**config.mk**
```make
export PLATFORM = ihp-sg13g2
export DESIGN_NAME = alu_arbiter
export DESIGN_NICKNAME = d
export VERILOG_FILES = /design/src/rtl/ariane_pkg.sv /design/src/rtl/alu_arbiter_rr_pick.sv /design/src/rtl/alu_arbiter.sv
export SDC_FILE = /design/constraint.sdc
export NUM_CORES = 1
export LEC_CHECK = 0
export BUFFER_PORTS_ARGS = -buffer_cell sg13g2_buf_2
export CAP_MARGIN = 30
export CORE_UTILIZATION = 44
export DETAILED_ROUTE_END_ITERATION = 16
export GPL_TIMING_DRIVEN = 1
export PLACE_DENSITY = 0.81
export SYNTH_ARGS = -nofsm -noshare
export SYNTH_HDL_FRONTEND = slang
export SYNTH_SLANG_ARGS = --single-unit
```
**constraint.sdc**
```tcl
create_clock -name clk_i -period 2.64 [get_ports clk_i]
set_input_delay 0.264 -clock clk_i [delete_from_list [all_inputs] [get_ports clk_i]]
set_output_delay 0.264 -clock clk_i [all_outputs]
set_load 0.02 [all_outputs]
```
**src/rtl/ariane_pkg.sv**
```systemverilog
// Shared FU opcode and the request/response payloads used by the ALU arbiter.
// Payload structs are sized for the widest config; narrower instances zero-extend into them.
package ariane_pkg;

    localparam int unsigned ARB_XLEN = 64;
    localparam int unsigned ARB_ID_W = 3;

    typedef enum logic [3:0] {
        ADD, SUB, XORL, ORL, ANDL, SLL, SRL, SRA,
        SLTS, SLTU, EQ, NE, LTS, GES, LTU, GEU
    } fu_op;

    typedef struct packed {
        fu_op                op;
        logic [ARB_XLEN-1:0] a;
        logic [ARB_XLEN-1:0] b;
        logic [ARB_ID_W-1:0] id;
    } alu_arb_req_t;

    typedef struct packed {
        logic [ARB_XLEN-1:0] result;
        logic                branch;
        logic [ARB_ID_W-1:0] id;
    } alu_arb_rsp_t;

endpackage

```
**src/rtl/alu_arbiter_rr_pick.sv**
```systemverilog
// Round-robin pick: first eligible index at or after ptr_i, wrapping at N-1.
// Purely combinational; no state.
module rr_pick #(
    parameter int unsigned N     = 2,
    parameter int unsigned IDX_W = (N > 1) ? $clog2(N) : 1
) (
    input  logic [N-1:0]     elig_i,
    input  logic [IDX_W-1:0] ptr_i,
    output logic [N-1:0]     gnt_oh_o,
    output logic [IDX_W-1:0] win_idx_o,
    output logic             any_gnt_o
);

    always_comb begin
        int unsigned      idx;
        logic [IDX_W-1:0] idx_w;
        gnt_oh_o  = '0;
        win_idx_o = '0;
        any_gnt_o = 1'b0;
        idx       = 0;
        idx_w     = '0;
        for (int unsigned off = 0; off < N; off++) begin
            idx = 32'(ptr_i) + off;
            if (idx >= N) begin
                idx = idx - N;
            end
            idx_w = IDX_W'(idx);
            if (!any_gnt_o && elig_i[idx_w]) begin
                any_gnt_o       = 1'b1;
                win_idx_o       = idx_w;
                gnt_oh_o[idx_w] = 1'b1;
            end
        end
    end

endmodule

```
**src/rtl/alu_arbiter.sv**
```systemverilog
// Shares one combinational ALU among NR_REQ requesters, round-robin, one grant per cycle.
// Response 1 cycle after grant; a full, undrained response slot blocks its requester.
module alu_arbiter
    import ariane_pkg::*;
#(
    parameter int unsigned NR_REQ     = 2,
    parameter int unsigned XLEN       = 64,
    parameter int unsigned TRANS_ID_W = 3
) (
    input  logic                  clk_i,
    input  logic                  rst_ni,
    input  logic [NR_REQ-1:0]     req_valid_i,
    output logic [NR_REQ-1:0]     req_ready_o,
    input  fu_op                  req_op_i  [NR_REQ],
    input  logic [XLEN-1:0]       req_a_i   [NR_REQ],
    input  logic [XLEN-1:0]       req_b_i   [NR_REQ],
    input  logic [TRANS_ID_W-1:0] req_id_i  [NR_REQ],
    output fu_op                  alu_op_o,
    output logic [XLEN-1:0]       alu_a_o,
    output logic [XLEN-1:0]       alu_b_o,
    input  logic [XLEN-1:0]       alu_result_i,
    input  logic                  alu_branch_res_i,
    output logic [NR_REQ-1:0]     rsp_valid_o,
    input  logic [NR_REQ-1:0]     rsp_ready_i,
    output logic [XLEN-1:0]       rsp_result_o [NR_REQ],
    output logic [NR_REQ-1:0]     rsp_branch_o,
    output logic [TRANS_ID_W-1:0] rsp_id_o     [NR_REQ]
);

    localparam int unsigned PTR_W = (NR_REQ > 1) ? $clog2(NR_REQ) : 1;

    logic [NR_REQ-1:0] elig;
    logic [NR_REQ-1:0] gnt_oh;
    logic [PTR_W-1:0]  win_idx;
    logic              any_gnt;
    logic [PTR_W-1:0]  ptr_q, ptr_d;
    logic [NR_REQ-1:0] rsp_vld_q, rsp_vld_d;
    alu_arb_req_t      win_req;
    alu_arb_rsp_t      slot_q [NR_REQ];
    alu_arb_rsp_t      slot_d [NR_REQ];

    // A slot being drained this cycle can be refilled in the same cycle.
    always_comb begin
        elig = '0;
        for (int unsigned i = 0; i < NR_REQ; i++) begin
            elig[i] = rst_ni & req_valid_i[i] & (~rsp_vld_q[i] | rsp_ready_i[i]);
        end
    end

    rr_pick #(
        .N     (NR_REQ),
        .IDX_W (PTR_W)
    ) u_rr_pick (
        .elig_i    (elig),
        .ptr_i     (ptr_q),
        .gnt_oh_o  (gnt_oh),
        .win_idx_o (win_idx),
        .any_gnt_o (any_gnt)
    );

    assign req_ready_o = gnt_oh;

    always_comb begin
        win_req = '{op: ADD, a: '0, b: '0, id: '0};
        if (any_gnt) begin
            win_req.op = req_op_i[win_idx];
            win_req.a  = ARB_XLEN'(req_a_i[win_idx]);
            win_req.b  = ARB_XLEN'(req_b_i[win_idx]);
            win_req.id = ARB_ID_W'(req_id_i[win_idx]);
        end
    end

    assign alu_op_o = win_req.op;
    assign alu_a_o  = win_req.a[XLEN-1:0];
    assign alu_b_o  = win_req.b[XLEN-1:0];

    always_comb begin
        ptr_d = ptr_q;
        if (any_gnt) begin
            ptr_d = (win_idx == PTR_W'(NR_REQ - 1)) ? '0 : win_idx + PTR_W'(1);
        end
    end

    always_comb begin
        rsp_vld_d = '0;
        for (int unsigned i = 0; i < NR_REQ; i++) begin
            rsp_vld_d[i] = gnt_oh[i] | (rsp_vld_q[i] & ~rsp_ready_i[i]);
            slot_d[i]    = slot_q[i];
            if (gnt_oh[i]) begin
                slot_d[i] = '{result: ARB_XLEN'(alu_result_i),
                              branch: alu_branch_res_i,
                              id:     win_req.id};
            end
        end
    end

    always_ff @(posedge clk_i) begin
        if (!rst_ni) begin
            ptr_q     <= '0;
            rsp_vld_q <= '0;
            for (int unsigned i = 0; i < NR_REQ; i++) begin
                slot_q[i] <= '0;
            end
        end else begin
            ptr_q     <= ptr_d;
            rsp_vld_q <= rsp_vld_d;
            for (int unsigned i = 0; i < NR_REQ; i++) begin
                slot_q[i] <= slot_d[i];
            end
        end
    end

    assign rsp_valid_o = rsp_vld_q;

    always_comb begin
        rsp_branch_o = '0;
        for (int unsigned i = 0; i < NR_REQ; i++) begin
            rsp_result_o[i] = slot_q[i].result[XLEN-1:0];
            rsp_branch_o[i] = slot_q[i].branch;
            rsp_id_o[i]     = slot_q[i].id[TRANS_ID_W-1:0];
        end
    end

endmodule

```
---- Yosys cells after proc, flatten, opt, wreduce, memory -nomap -nowiden ----
Memory sizes are Yosys's and may differ from the RTL's.
Cells that the tools add are included.
word-level totals
  input bits .............................. 341
  register bits ........................... 3
  memories kept ........................... 1
  word-level logic and storage cells ...... 72
  output and inout bits ................... 272
  RAM bits ................................ 136
operators by class
  $add $sub $neg .......................... 4
  bitwise operators ....................... 18
  reductions and logical operators ........ 4
  muxes and demuxes ....................... 36
  magnitude comparators ................... 7
memory list
  memory  depth  width  read ports  clocked after Yosys merged registers in  wr ports  RTL line           source
  slot_q  2      68     2           0                                        2         alu_arbiter.sv:39  alu_arb_rsp_t slot_q [NR_REQ];
operators by type and width
  kind                                                                    number
  64-bit two-way mux                                                      6
  68-bit two-way mux                                                      4
  135-bit two-way mux                                                     1
  1-bit two-way mux                                                       15
  4-bit two-way mux                                                       3
  3-bit two-way mux                                                       3
  1-bit bitwise AND                                                       6
  1-bit bitwise OR                                                        6
  2-bit >= comparator (second input constant)                             2
  1-bit by 2-bit < comparator with 1-bit output (second input constant)   2
  2-bit two-way mux                                                       2
  1-bit inverter                                                          4
  1-bit logical AND                                                       3
  1-bit by 1-bit adder with 2-bit output (second input constant)          1
  1-bit demux with 1-bit select                                           2
  1-bit >= comparator (second input constant)                             2
  1-bit by 2-bit >= comparator with 1-bit output (second input constant)  1
  1-bit inverter with 2-bit output                                        1
  2-bit bitwise OR                                                        1
  1-bit subtractor (second input constant)                                2
  1-bit adder (second input constant)                                     1
  1-bit zero test                                                         1

---- Longest topological paths before layout ----
Gate-level depths: netlist of the first run.
  depth after elaboration ................. 16
  gate-level depth with buffers ........... 8
  depth with buffers taken out ............ 4

---- Cells and area by module ----
Synthesis of the first run repeated with hierarchy kept, for this count alone.
unflattened totals
  cell total of the unflattened synthesis .. 896
  area total of the unflattened synthesis .. 16,405.6 um^2
by module, submodules not included
  module       cells each  area an instance (um^2)  instances
  alu_arbiter  890         16,356.6                 1
  rr_pick      6           49.0                     1

---- Least setup slack after synthesis of the first run ----
OpenSTA, ideal clock, no wires.
  path type ............................... input to output
  start ................................... in rsp_ready_i[0]
  end ..................................... out alu_a_o[0]
  arrival ................................. 1.065 ns
  stages .................................. 8
  required time ........................... 2.376 ns
  buffers on the path ..................... 4
  setup slack ............................. 1.311 ns
  cell sequence ........................... nand2b_2 -> a221oi_1 -> buf_4 -> buf_16 -> buf_8 -> a22oi_1 -> nor2_1 -> buf_1
RTL lines
  item             RTL line           source
  start, declared  alu_arbiter.sv:24  input logic [NR_REQ-1:0] rsp_ready_i,
  end, declared    alu_arbiter.sv:19  output logic [XLEN-1:0] alu_a_o,

---- Worst setup path after layout of the first run ----
  start ................................... reg rsp_vld_q[1], in the netlist rsp_valid_o[1]
  end ..................................... out alu_b_o[9]
between the ends
  word-level cells in the longest chain between the ends .. 14
RTL lines
  item                                                    RTL line                   source
  start, declared                                         alu_arbiter.sv:37          logic [NR_REQ-1:0] rsp_vld_q, rsp_vld_d;
  start signal, assigned                                  alu_arbiter.sv:106         rsp_vld_q <= rsp_vld_d;
  1-bit inverter (*)                                      alu_arbiter.sv:46          elig[i] = rst_ni & req_valid_i[i] & (~rsp_vld_q[i] | rsp_ready_i[i]);
  1-bit bitwise OR (*)                                    alu_arbiter.sv:46
  1-bit bitwise AND (*)                                   alu_arbiter.sv:46
  1-bit two-way mux (not written as such) (2 in series)   alu_arbiter_rr_pick.sv:28  if (!any_gnt_o && elig_i[idx_w]) begin
  1-bit two-way mux                                       alu_arbiter_rr_pick.sv:28
  1-bit zero test                                         alu_arbiter_rr_pick.sv:28
  1-bit logical AND                                       alu_arbiter_rr_pick.sv:28
  1-bit two-way mux                                       alu_arbiter_rr_pick.sv:28
  1-bit inverter with 2-bit output (not written as such)  alu_arbiter.sv:68          win_req.b = ARB_XLEN'(req_b_i[win_idx]);
  64-bit two-way mux (not written as such) (3 in series)  alu_arbiter.sv:68
  135-bit two-way mux (*)                                 alu_arbiter.sv:65          if (any_gnt) begin
  end, declared                                           alu_arbiter.sv:20          output logic [XLEN-1:0] alu_b_o,
Every way passes the cells marked *; elsewhere a longest branch is shown, timed or not. The select of a mux whose other input is x is not followed.

==> impl_metrics.py, run 1 <==
metrics = {
    "setup_path": {
        "worstPathCellList": "nand2b_1 -> a221oi_1 -> buf_8 -> buf_1 -> buf_1 -> buf_1 -> a22oi_1 -> nor2_1 -> buf_2",
        "worstPathMaxFanout": 8,
        "rrSetupSlack_ps": 860,
        "critPathKind": "reg -> out",
        "crit_path_max_incr_delay_ps": 280,
        "cp-end-kind": "output pin",
        "startpoint_type": "flop",
        "cpMostUsedCell": "buf_1",
        "arrival_ps": 2000,
        "r2r_cells": 9,
        "worstPathRequired_ps": 2380,
        "r2r-end": "slot_q[0][96]",
        "cp_slowest_cell": "a221oi_1",
        "worst-path-stages": 9,
        "cp_top_family": "buffers and inverters",
        "timing.rr.start": "rsp_valid_o[0]",
        "crit_buf_inv": 5,
    },
    "clock_network": {
        "cts.path.max_buffers": 3,
        "cts_setup_buffers": 0,
        "path_clk_slew_ps": 30,
        "root_buffer": "buf_8",
        "cts_resized": 0,
        "cts_buffers": 49,
        "holdBufCountCts": 0,
        "cts_tree": "done",
        "clock_latency_ps": 370,
        "cts_max_level": 5,
        "clkSinkCount": 139,
    },
    "synthesis": {
        "synth_warnings": 1,
        "synthMuxAreaShare": 0,
        "synth.distinct_cells": 18,
        "synth_compound_area_frac": 0.179,
        "synth_comb_area_leader": "simple AND/OR/NAND/NOR gates",
        "syn_area_sq_um": 15300,
        "yosysSeqAreaShare": 0.446,
        "synthCells": 1054,
        "avgSynthCellArea_sq_um": 14.5,
        "yosys.area_share.simple": 0.214,
        "ys_ff_latch": 139,
        "synthXorXnorAreaFrac": 0,
    },
    "sta": {
        "fin_tns_setup_ps": 0,
        "drv_fanout": 1,
        "setup_ws_ps": 373,
        "fmax_mhz": 441,
        "setup_viol": 0,
        "hold_viol": 0,
        "timing.final.crit_share": 0.859,
        "report.final.slew_viol_count": 0,
        "relSlewSlack": 0.880,
        "rsz0062_at_grt": "false",
        "worst_pin_slew_ps": 300,
        "fin_crit_ps": 2270,
        "skew_ps": 7.95,
    },
    "place": {
        "dp_hpwl_mm": 47.5,
        "place_inst": 1721,
        "place_area_sq_um": 20400,
        "pre_cts_ws_ps": 678,
        "place_congestion": 0.627,
        "io_buffer_count": 612,
    },
    "floorplanning": {
        "dieArea_sq_um": 49000,
        "initial_core_util": 0.453,
        "die_h_um": 221,
        "row_count": 48,
        "core_area_sq_um": 33700,
        "tap_cells": 0,
        "ios": 613,
        "chipWidth_um": 221,
    },
    "hold_path": {
        "hold_path.startpoint": "alu_result_i[56]",
        "min_path_cells": 3,
        "hp-class": "in -> reg",
        "hold_path_end": "slot_q[0][128]",
    },
    "pwr": {
        "p_clk_frac": 0.386,
        "leakage_nw": 894,
        "seqPwrFrac": 0.454,
        "p_sw_frac": 0.217,
        "power_mw": 6.75,
        "p_comb_frac": 0.160,
        "netSwitchingPower_mw": 1.46,
        "power.density_nw_per_um2": 306,
        "ir_worst_vdd_uv": 12600,
        "internal_power_mw": 5.28,
    },
    "job": {
        "cap_violations": 0,
    },
    "cells_and_area": {
        "syn_to_final_growth_pct": 44.1,
        "nets": 2113,
        "mostFrequentLayoutCells": "buf_2 (616), a21oi_1 (139), dfrbpq_1 (139), tiehi (139), nand2b_1 (137)",
        "diodes": 0,
        "layout_commonest_cell": "buf_2",
        "drive_above_1_share": 0.375,
        "fin_area_sq_um": 22000,
        "stdcell_count": 1781,
    },
    "grt": {
        "antenna_found_initial": 0,
        "grt_overflow_total": 0,
        "track_usage": 0.142,
        "grt_pass1_vias": 9512,
        "grt_pass1_wl_mm": 76.9,
        "grt_max_degree": 17,
    },
    "outcome": {
        "status": "finished with violations",
        "violations": "max-fanout violations",
    },
    "route": {
        "first_iter_violations": 591,
        "wl_per_cell_um": 31.2,
        "postRouteAntennaNets": 0,
        "dr.pass1.iters": 5,
        "detail_route.vias_per_cell": 5.62,
        "wl_mm": 55.6,
        "drc": 0,
        "num_vias": 10000,
    },
}
[routing by layer]
layer   routed length [um]  vias to the layer above  GRT usage  part of all wire
Metal1                   -                     4826          -                 -
Metal2               27000                     4697      0.347              0.49
Metal3               24300                      473      0.219              0.44
Metal4                4100                        6     0.0161             0.074
Metal5                  94                        -   0.000719            0.0017
[area by class of cell]
cell class,count,area (sq um)
fillers,1707,11700
clock inverters,11,59.9
clock buffers,49,1500
inverters,5,27.2
repair buffers,751,6600
multi-input cells,687,6000
flip-flops and latches,139,6810
tie cells,139,1010
[sequential cells by signal (all words and copies together), names as in the netlist]
name,count
ptr_q,1
slot_q,136
rsp_valid_o,2
[metrics by stage]
| step | hold slack [ps] | utilization |
|---|---|---|
| finish | 69.8 | 0.653 |
| global route | 36.0 | 0.653 |
| CTS | 35.2 | 0.653 |
| detailed placement | 295 | 0.607 |
| global placement | 291 | 0.607 |
| floorplan | 271 | - |
[cells in the mapped netlist]
library cell	instances	area (sq um)
nor2_1	133	965
nor2b_1	2	18.1
buf_1	161	1170
nand2_1	136	987
a21oi_1	139	1260
and2_1	4	36.3
nand2b_2	1	14.5
buf_4	2	29.0
dfrbpq_1	139	6810
buf_2	14	127
inv_1	5	27.2
tiehi	1	7.26
a221oi_1	2	29.0
buf_8	43	1010
nand2b_1	137	1240
buf_16	2	90.7
o21ai_1	1	9.07
a22oi_1	132	1430
[tightest hold or removal path, stage by stage]
cell and delay (ps):
buf_2 60, nand2_1 30, a21oi_1 50
[kinds of logic (layout without fill, tap and decap cells)]
logic type | count (synthesis) | after routing
and+or+nand+nor | 413 | 413
AOI/OAI and AO/OA | 274 | 274
DFF | 139 | 139
buffers and inverters | 227 | 816
other | 1 | 139
[how the worst max path moves through the flow]
| stage | startpoint | endpoint |
|---|---|---|
| 2_1_floorplan | rsp_ready_i[0] | alu_a_o[0] |
| 3_3_place_gp | rsp_ready_i[0] | alu_a_o[52] |
| 3_5_place_dp | rsp_ready_i[0] | alu_b_o[9] |
| 4_1_cts | rsp_valid_o[1] | alu_b_o[9] |
| 5_1_grt | rsp_valid_o[1] | alu_b_o[9] |
| 6_report | rsp_valid_o[1] | alu_b_o[9] |
[power by group through the flow]
stage	combinational (mW)	sequential, mW	clock [mW]
after floorplan	0.628	3.14	0
after global placement	1.04	3.08	0
after detailed placement	1.06	3.09	0
after CTS	1.06	3.07	2.62
after global routing	1.16	3.07	2.73
final	1.08	3.07	2.60
Note: power is estimated with default switching activity, not from simulation.
==> run 2, diff against run 1 <==
--- a/config.mk
+++ b/config.mk
@@ -8,6 +8,7 @@
 export BUFFER_PORTS_ARGS = -buffer_cell sg13g2_buf_2
 export CAP_MARGIN = 30
 export CORE_UTILIZATION = 44
+export CTS_BUF_LIST = sg13g2_buf_8
 export DETAILED_ROUTE_END_ITERATION = 16
 export GPL_TIMING_DRIVEN = 1
 export PLACE_DENSITY = 0.81
==> run 2 against run 1 <==
Effect of this change: the flow still finishes with violations (max-fanout violations); critical path depth stayed put; power shrank 7.6%; cell count unchanged; register-to-register slack better by 20 ps; die area is the same; via count is 0.95% lower; clock power fell by 20%; first-iteration DRC count decreased by 12%; sequential power is essentially flat; non-clock buffer count is the same; global-route usage fell by 0.12 points; largest cell class unchanged.
==> impl_metrics.py, run 2 (same netlist as run 1, synthesis figures left out) <==
metrics = {
    "sta": {
        "fin_crit_ps": 2200,
        "skew_ps": 10.4,
        "report.final.slew_viol_count": 0,
        "setup_ws_ps": 438,
        "drv_fanout": 1,
        "hold_ws_ps": 137,
        "fmax_mhz": 454,
        "timing.final.crit_share": 0.834,
        "hold_viol": 0,
        "worst_pin_slew_ps": 303,
        "fin_tns_setup_ps": 0,
        "relSlewSlack": 0.879,
        "rsz0062_at_grt": "false",
        "setup_viol": 0,
    },
    "setup_path": {
        "worstPathCellList": "nand2b_1 -> a221oi_1 -> buf_8 -> buf_1 -> buf_1 -> buf_1 -> a22oi_1 -> nor2_1 -> buf_2",
        "r2r_cells": 9,
        "critPathKind": "reg -> out",
        "timing.rr.start": "rsp_valid_o[0]",
        "worstPathMaxFanout": 8,
        "rrSetupSlack_ps": 880,
        "crit_path_max_incr_delay_ps": 280,
        "arrival_ps": 1940,
        "worstPathRequired_ps": 2380,
        "cpMostUsedCell": "buf_1",
        "r2r-end": "slot_q[0][115]",
        "startpoint_type": "flop",
        "cp_slowest_cell": "a221oi_1",
        "cp-end-kind": "output pin",
    },
    "route": {
        "drc": 0,
        "num_vias": 9907,
        "dr.pass1.iters": 4,
        "wl_per_cell_um": 31.0,
        "postRouteAntennaNets": 0,
        "detail_route.vias_per_cell": 5.56,
        "wl_mm": 55.2,
        "first_iter_violations": 522,
    },
    "place": {
        "place_congestion": 0.627,
        "place_inst": 1721,
        "pre_cts_ws_ps": 678,
        "place_area_sq_um": 20400,
        "dp_hpwl_mm": 47.5,
        "io_buffer_count": 612,
    },
    "clock_network": {
        "cts.path.max_buffers": 3,
        "cts_max_level": 5,
        "cts_setup_buffers": 0,
        "clkSinkCount": 139,
        "cts_resized": 0,
        "cts_tree": "done",
        "path_clk_slew_ps": 30,
        "cts_buffers": 49,
        "root_buffer": "buf_8",
        "clock_latency_ps": 310,
        "holdBufCountCts": 0,
    },
    "grt": {
        "grt_max_degree": 17,
        "antenna_found_initial": 0,
        "grt_pass1_wl_mm": 76.3,
        "track_usage": 0.141,
        "grt_overflow_total": 0,
        "grt_pass1_vias": 9482,
    },
    "cells_and_area": {
        "drive_above_1_share": 0.375,
        "syn_to_final_growth_pct": 41.8,
        "diodes": 0,
        "fin_area_sq_um": 21700,
        "nets": 2113,
        "largest_reg_flops": 136,
        "fin_util": 0.643,
        "mostFrequentLayoutCells": "buf_2 (616), a21oi_1 (139), dfrbpq_1 (139), tiehi (139), nand2b_1 (137)",
        "layout_commonest_cell": "buf_2",
        "stdcell_count": 1781,
        "top_register": "slot_q",
    },
    "pwr": {
        "ir_worst_vdd_uv": 8060,
        "power.density_nw_per_um2": 288,
        "leakage_nw": 901,
        "power_mw": 6.23,
    },
    "job": {
        "cap_violations": 0,
    },
    "hold_path": {
        "hold_path.startpoint": "alu_result_i[27]",
        "min_path_cells": 3,
        "hold_path_end": "slot_q[0][31]",
        "hp-class": "in -> reg",
    },
    "outcome": {
        "status": "finished with violations",
        "violations": "max-fanout violations",
    },
    "floorplanning": {
        "tap_cells": 0,
        "core_area_sq_um": 33700,
        "initial_core_util": 0.453,
        "dieArea_sq_um": 49000,
        "die_h_um": 221,
        "chipWidth_um": 221,
        "ios": 613,
        "row_count": 48,
    },
}
[run 2: critical path, delay by kind of cell (launching register included)]
family / cells / cell delay [ps]
AO/OA/AOI/OAI: 2 / 370
buffers and inverters: 5 / 830
flip-flops: 1 / 240
AND/OR/NAND/NOR: 2 / 190
[run 2: worst max-delay path by stage]
stage	startpoint	endpoint	slack, ps	depth (start not counted)
finish	rsp_valid_o[1]	alu_b_o[9]	440	9
CTS	rsp_valid_o[1]	alu_b_o[9]	420	9
global route	rsp_valid_o[1]	alu_b_o[9]	250	9
detailed placement	rsp_ready_i[0]	alu_b_o[9]	680	10
floorplan	rsp_ready_i[0]	alu_a_o[0]	1310	8
global placement	rsp_ready_i[0]	alu_a_o[52]	740	10
[run 2: routing by layer]
metal   global-route usage  up-vias  routed length (um)
Metal5            0.000719        -                 109
Metal4              0.0154       11                3780
Metal3               0.218      458               24200
Metal2               0.342     4614               27100
Metal1                   -     4824                   -
[run 2: report_power, final]
| group | switching (mW) | total, mW | internal, mW |
|---|---|---|---|
| registers | 0.0525 | 3.06 | 3.01 |
| clock network | 0.720 | 2.09 | 1.37 |
| logic | 0.614 | 1.08 | 0.465 |
| total | 1.39 | 6.23 | 4.85 |
[run 2: area by class of cell]
class | instances | area, sq um
clock inverters | 11 | 59.9
flip-flops and latches | 139 | 6810
multi-input cells | 687 | 6000
inverters | 5 | 27.2
repair buffers | 751 | 6600
fillers | 1752 | 12000
clock buffers | 49 | 1160
tie cells | 139 | 1010
==> run 3, diff against run 2 <==
--- a/config.mk
+++ b/config.mk
@@ -5,13 +5,14 @@
 export SDC_FILE = /design/constraint.sdc
 export NUM_CORES = 1
 export LEC_CHECK = 0
+export ABC_AREA = 1
 export BUFFER_PORTS_ARGS = -buffer_cell sg13g2_buf_2
 export CAP_MARGIN = 30
 export CORE_UTILIZATION = 44
 export CTS_BUF_LIST = sg13g2_buf_8
 export DETAILED_ROUTE_END_ITERATION = 16
 export GPL_TIMING_DRIVEN = 1
-export PLACE_DENSITY = 0.81
+export PLACE_DENSITY = 0.78
 export SYNTH_ARGS = -nofsm -noshare
 export SYNTH_HDL_FRONTEND = slang
 export SYNTH_SLANG_ARGS = --single-unit
==> constraint.sdc (replaced) <==
create_clock -name clk_i -period 2.2 [get_ports clk_i]
set_input_delay 0.22 -clock clk_i [delete_from_list [all_inputs] [get_ports clk_i]]
set_output_delay 0.22 -clock clk_i [all_outputs]
set_load 0.02 [all_outputs]
==> run 3 against run 2 <==
Effect of this change: the flow still finishes with violations (max-fanout violations); combinational power up 44%; critical endpoint is now alu_a_o[8]; worst hold slack worse by 5.7 ps; count of clock-buffer cells in the layout unchanged; clock power up 20%; critical path depth down 1; final area up 9.7%; sequential power up 23%.
==> impl_metrics.py, run 3 <==
metrics = {
    "floorplanning": {
        "die_h_um": 233,
        "tap_cells": 0,
        "row_count": 52,
        "ios": 613,
        "chipWidth_um": 233,
        "dieArea_sq_um": 54400,
        "initial_core_util": 0.445,
        "core_area_sq_um": 38900,
    },
    "route": {
        "dr.pass1.iters": 4,
        "num_vias": 10800,
        "drc": 0,
        "postRouteAntennaNets": 0,
        "wl_per_cell_um": 25.0,
        "first_iter_violations": 622,
        "detail_route.vias_per_cell": 4.93,
        "wl_mm": 54.7,
    },
    "sta": {
        "relSlewSlack": 0.834,
        "drv_fanout": 1,
        "fin_crit_ps": 1970,
        "skew_ps": 6.10,
        "fmax_mhz": 508,
        "setup_viol": 0,
        "setup_ws_ps": 231,
        "hold_viol": 0,
        "report.final.slew_viol_count": 0,
        "worst_pin_slew_ps": 415,
        "fin_tns_setup_ps": 0,
        "rsz0062_at_grt": "false",
        "timing.final.crit_share": 0.895,
    },
    "pwr": {
        "power.density_nw_per_um2": 328,
        "ir_worst_vdd_uv": 7030,
        "power_mw": 7.80,
        "leakage_nw": 1080,
    },
    "clock_network": {
        "cts_max_level": 5,
        "path_clk_slew_ps": 30,
        "clock_latency_ps": 300,
        "root_buffer": "buf_8",
        "cts_tree": "done",
        "cts_buffers": 49,
        "cts.path.max_buffers": 3,
        "cts_setup_buffers": 0,
        "clkSinkCount": 139,
    },
    "cells_and_area": {
        "regArea_sq_um": 6810,
        "syn_to_final_growth_pct": 37.5,
        "drive_above_1_share": 0.310,
        "top_register": "slot_q",
        "mostFrequentLayoutCells": "buf_2 (619), nand2_1 (337), inv_1 (284)",
        "diodes": 0,
        "fill_cells": 2234,
        "multi_input_area_sq_um": 6620,
        "largest_reg_flops": 136,
        "layout_commonest_cell": "buf_2",
        "nets": 2519,
    },
    "grt": {
        "antenna_found_initial": 0,
        "use_metal2": 0.318,
        "grt_use_metal3": 0.199,
        "gr-max-usage-layer": "Metal2",
        "grt_util_metal4": 0.00369,
        "grt_pass1_vias": 10400,
        "grt_pass1_wl_mm": 78.4,
        "grt_max_degree": 17,
        "grt_overflow_total": 0,
        "track_usage": 0.127,
    },
    "synthesis": {
        "yosysSeqAreaShare": 0.394,
        "synth.largest_area_cell": "dfrbpq_1",
        "synthFlopType": "dfrbpq_1",
        "synth.distinct_cells": 20,
        "ys_ff_latch": 139,
        "avgSynthCellArea_sq_um": 11.8,
        "synth_most_common_cell": "nand2_1",
        "syn_area_sq_um": 17300,
        "synthCells": 1462,
        "synth_warnings": 1,
        "synth_area_leaders": "dfrbpq_1 (39%), nand2_1 (14%), inv_1 (8.6%)",
        "synth_common_cells": "nand2_1 (337), inv_1 (273), buf_1 (155)",
        "synth_top_area_share": 0.394,
    },
    "setup_path": {
        "cp-end-kind": "output pin",
        "worstPathMaxFanout": 8,
        "arrival_ps": 1750,
        "crit_start": "rsp_valid_o[1]",
        "r2r_cells": 10,
        "r2r-end": "slot_q[0][73]",
        "startpoint_type": "flop",
        "critPathCapture": "alu_a_o[8]",
        "timing.rr.start": "rsp_valid_o[0]",
        "worstPathRequired_ps": 1980,
        "critPathKind": "reg -> out",
        "rrSetupSlack_ps": 610,
    },
    "hold_path": {
        "hold_path.startpoint": "rst_ni",
        "hp-class": "in -> reg",
    },
    "place": {
        "place_congestion": 0.723,
        "dp_hpwl_mm": 47.1,
        "io_buffer_count": 612,
        "pre_cts_ws_ps": 382,
    },
    "outcome": {
        "violations": "max-fanout violations",
        "status": "finished with violations",
    },
    "job": {
        "cap_violations": 0,
    },
}
run 3: cells by family (layout without fill, tap and decap cells):
group	after synthesis	after routing	synth area share
AO/OA/AOI/OAI	135	135	0.0709
buffers and inverters	499	1086	0.222
flip-flops	139	139	0.394
other	1	139	0.000420
AND/OR/NAND/NOR	688	688	0.312
run 3: worst min-delay path by stage:
stage | slack, ps | depth (start not counted) | endpoint
2_1_floorplan | 310 | 2 | ptr_q
3_3_place_gp | 300 | 2 | slot_q[0][83]
3_5_place_dp | 300 | 2 | slot_q[0][71]
4_1_cts | 110 | 3 | rsp_valid_o[1]
5_1_grt | 120 | 3 | slot_q[0][0]
6_report | 130 | 3 | slot_q[0][113]
run 3: cell type report:
class | instances | area share
tie cells | 139 | 0.0425
inverters | 275 | 0.0633
repair buffers | 751 | 0.278
flip-flops and latches | 139 | 0.287
clock inverters | 11 | 0.00252
clock buffers | 49 | 0.0486
multi-input cells | 823 | 0.279
run 3: layer usage:
metal | up-vias | wire, um | share of wire
Metal1 | 5625 | - | -
Metal2 | 4821 | 28000 | 0.51
Metal3 | 326 | 24000 | 0.44
Metal4 | 2 | 2650 | 0.048
Metal5 | - | 30 | 0.00055
run 3: worst max-delay path: stages, from the launching register on:
cell and delay (ps):
dfrbpq_1 180, nand2_1 70, nand2_2 70, inv_2 100
nand2_1 370, buf_2 210, buf_1 170, o21ai_1 130
buf_2 140
run 3: stage by stage:
stage,instances,cell area (sq um),utilization,hold slack [ps]
after floorplan,1600,18300,-,310
after global placement,2127,22500,0.580,296
after detailed placement,2127,22500,0.580,297
after CTS,2187,23800,0.611,113
after global routing,2187,23800,0.611,122
final,2187,23800,0.611,131
run 3: power breakdown:
part,internal (mW),switching [mW]
registers,3.68,0.0704
logic,0.627,0.923
clock network,1.64,0.858
run 3: what timing repair did:
action                                 CTS  global route
hold buffers                             0             0
setup endpoints to repair                0             1
endpoints found under the hold margin    0             0
gates resized for setup                  0             1
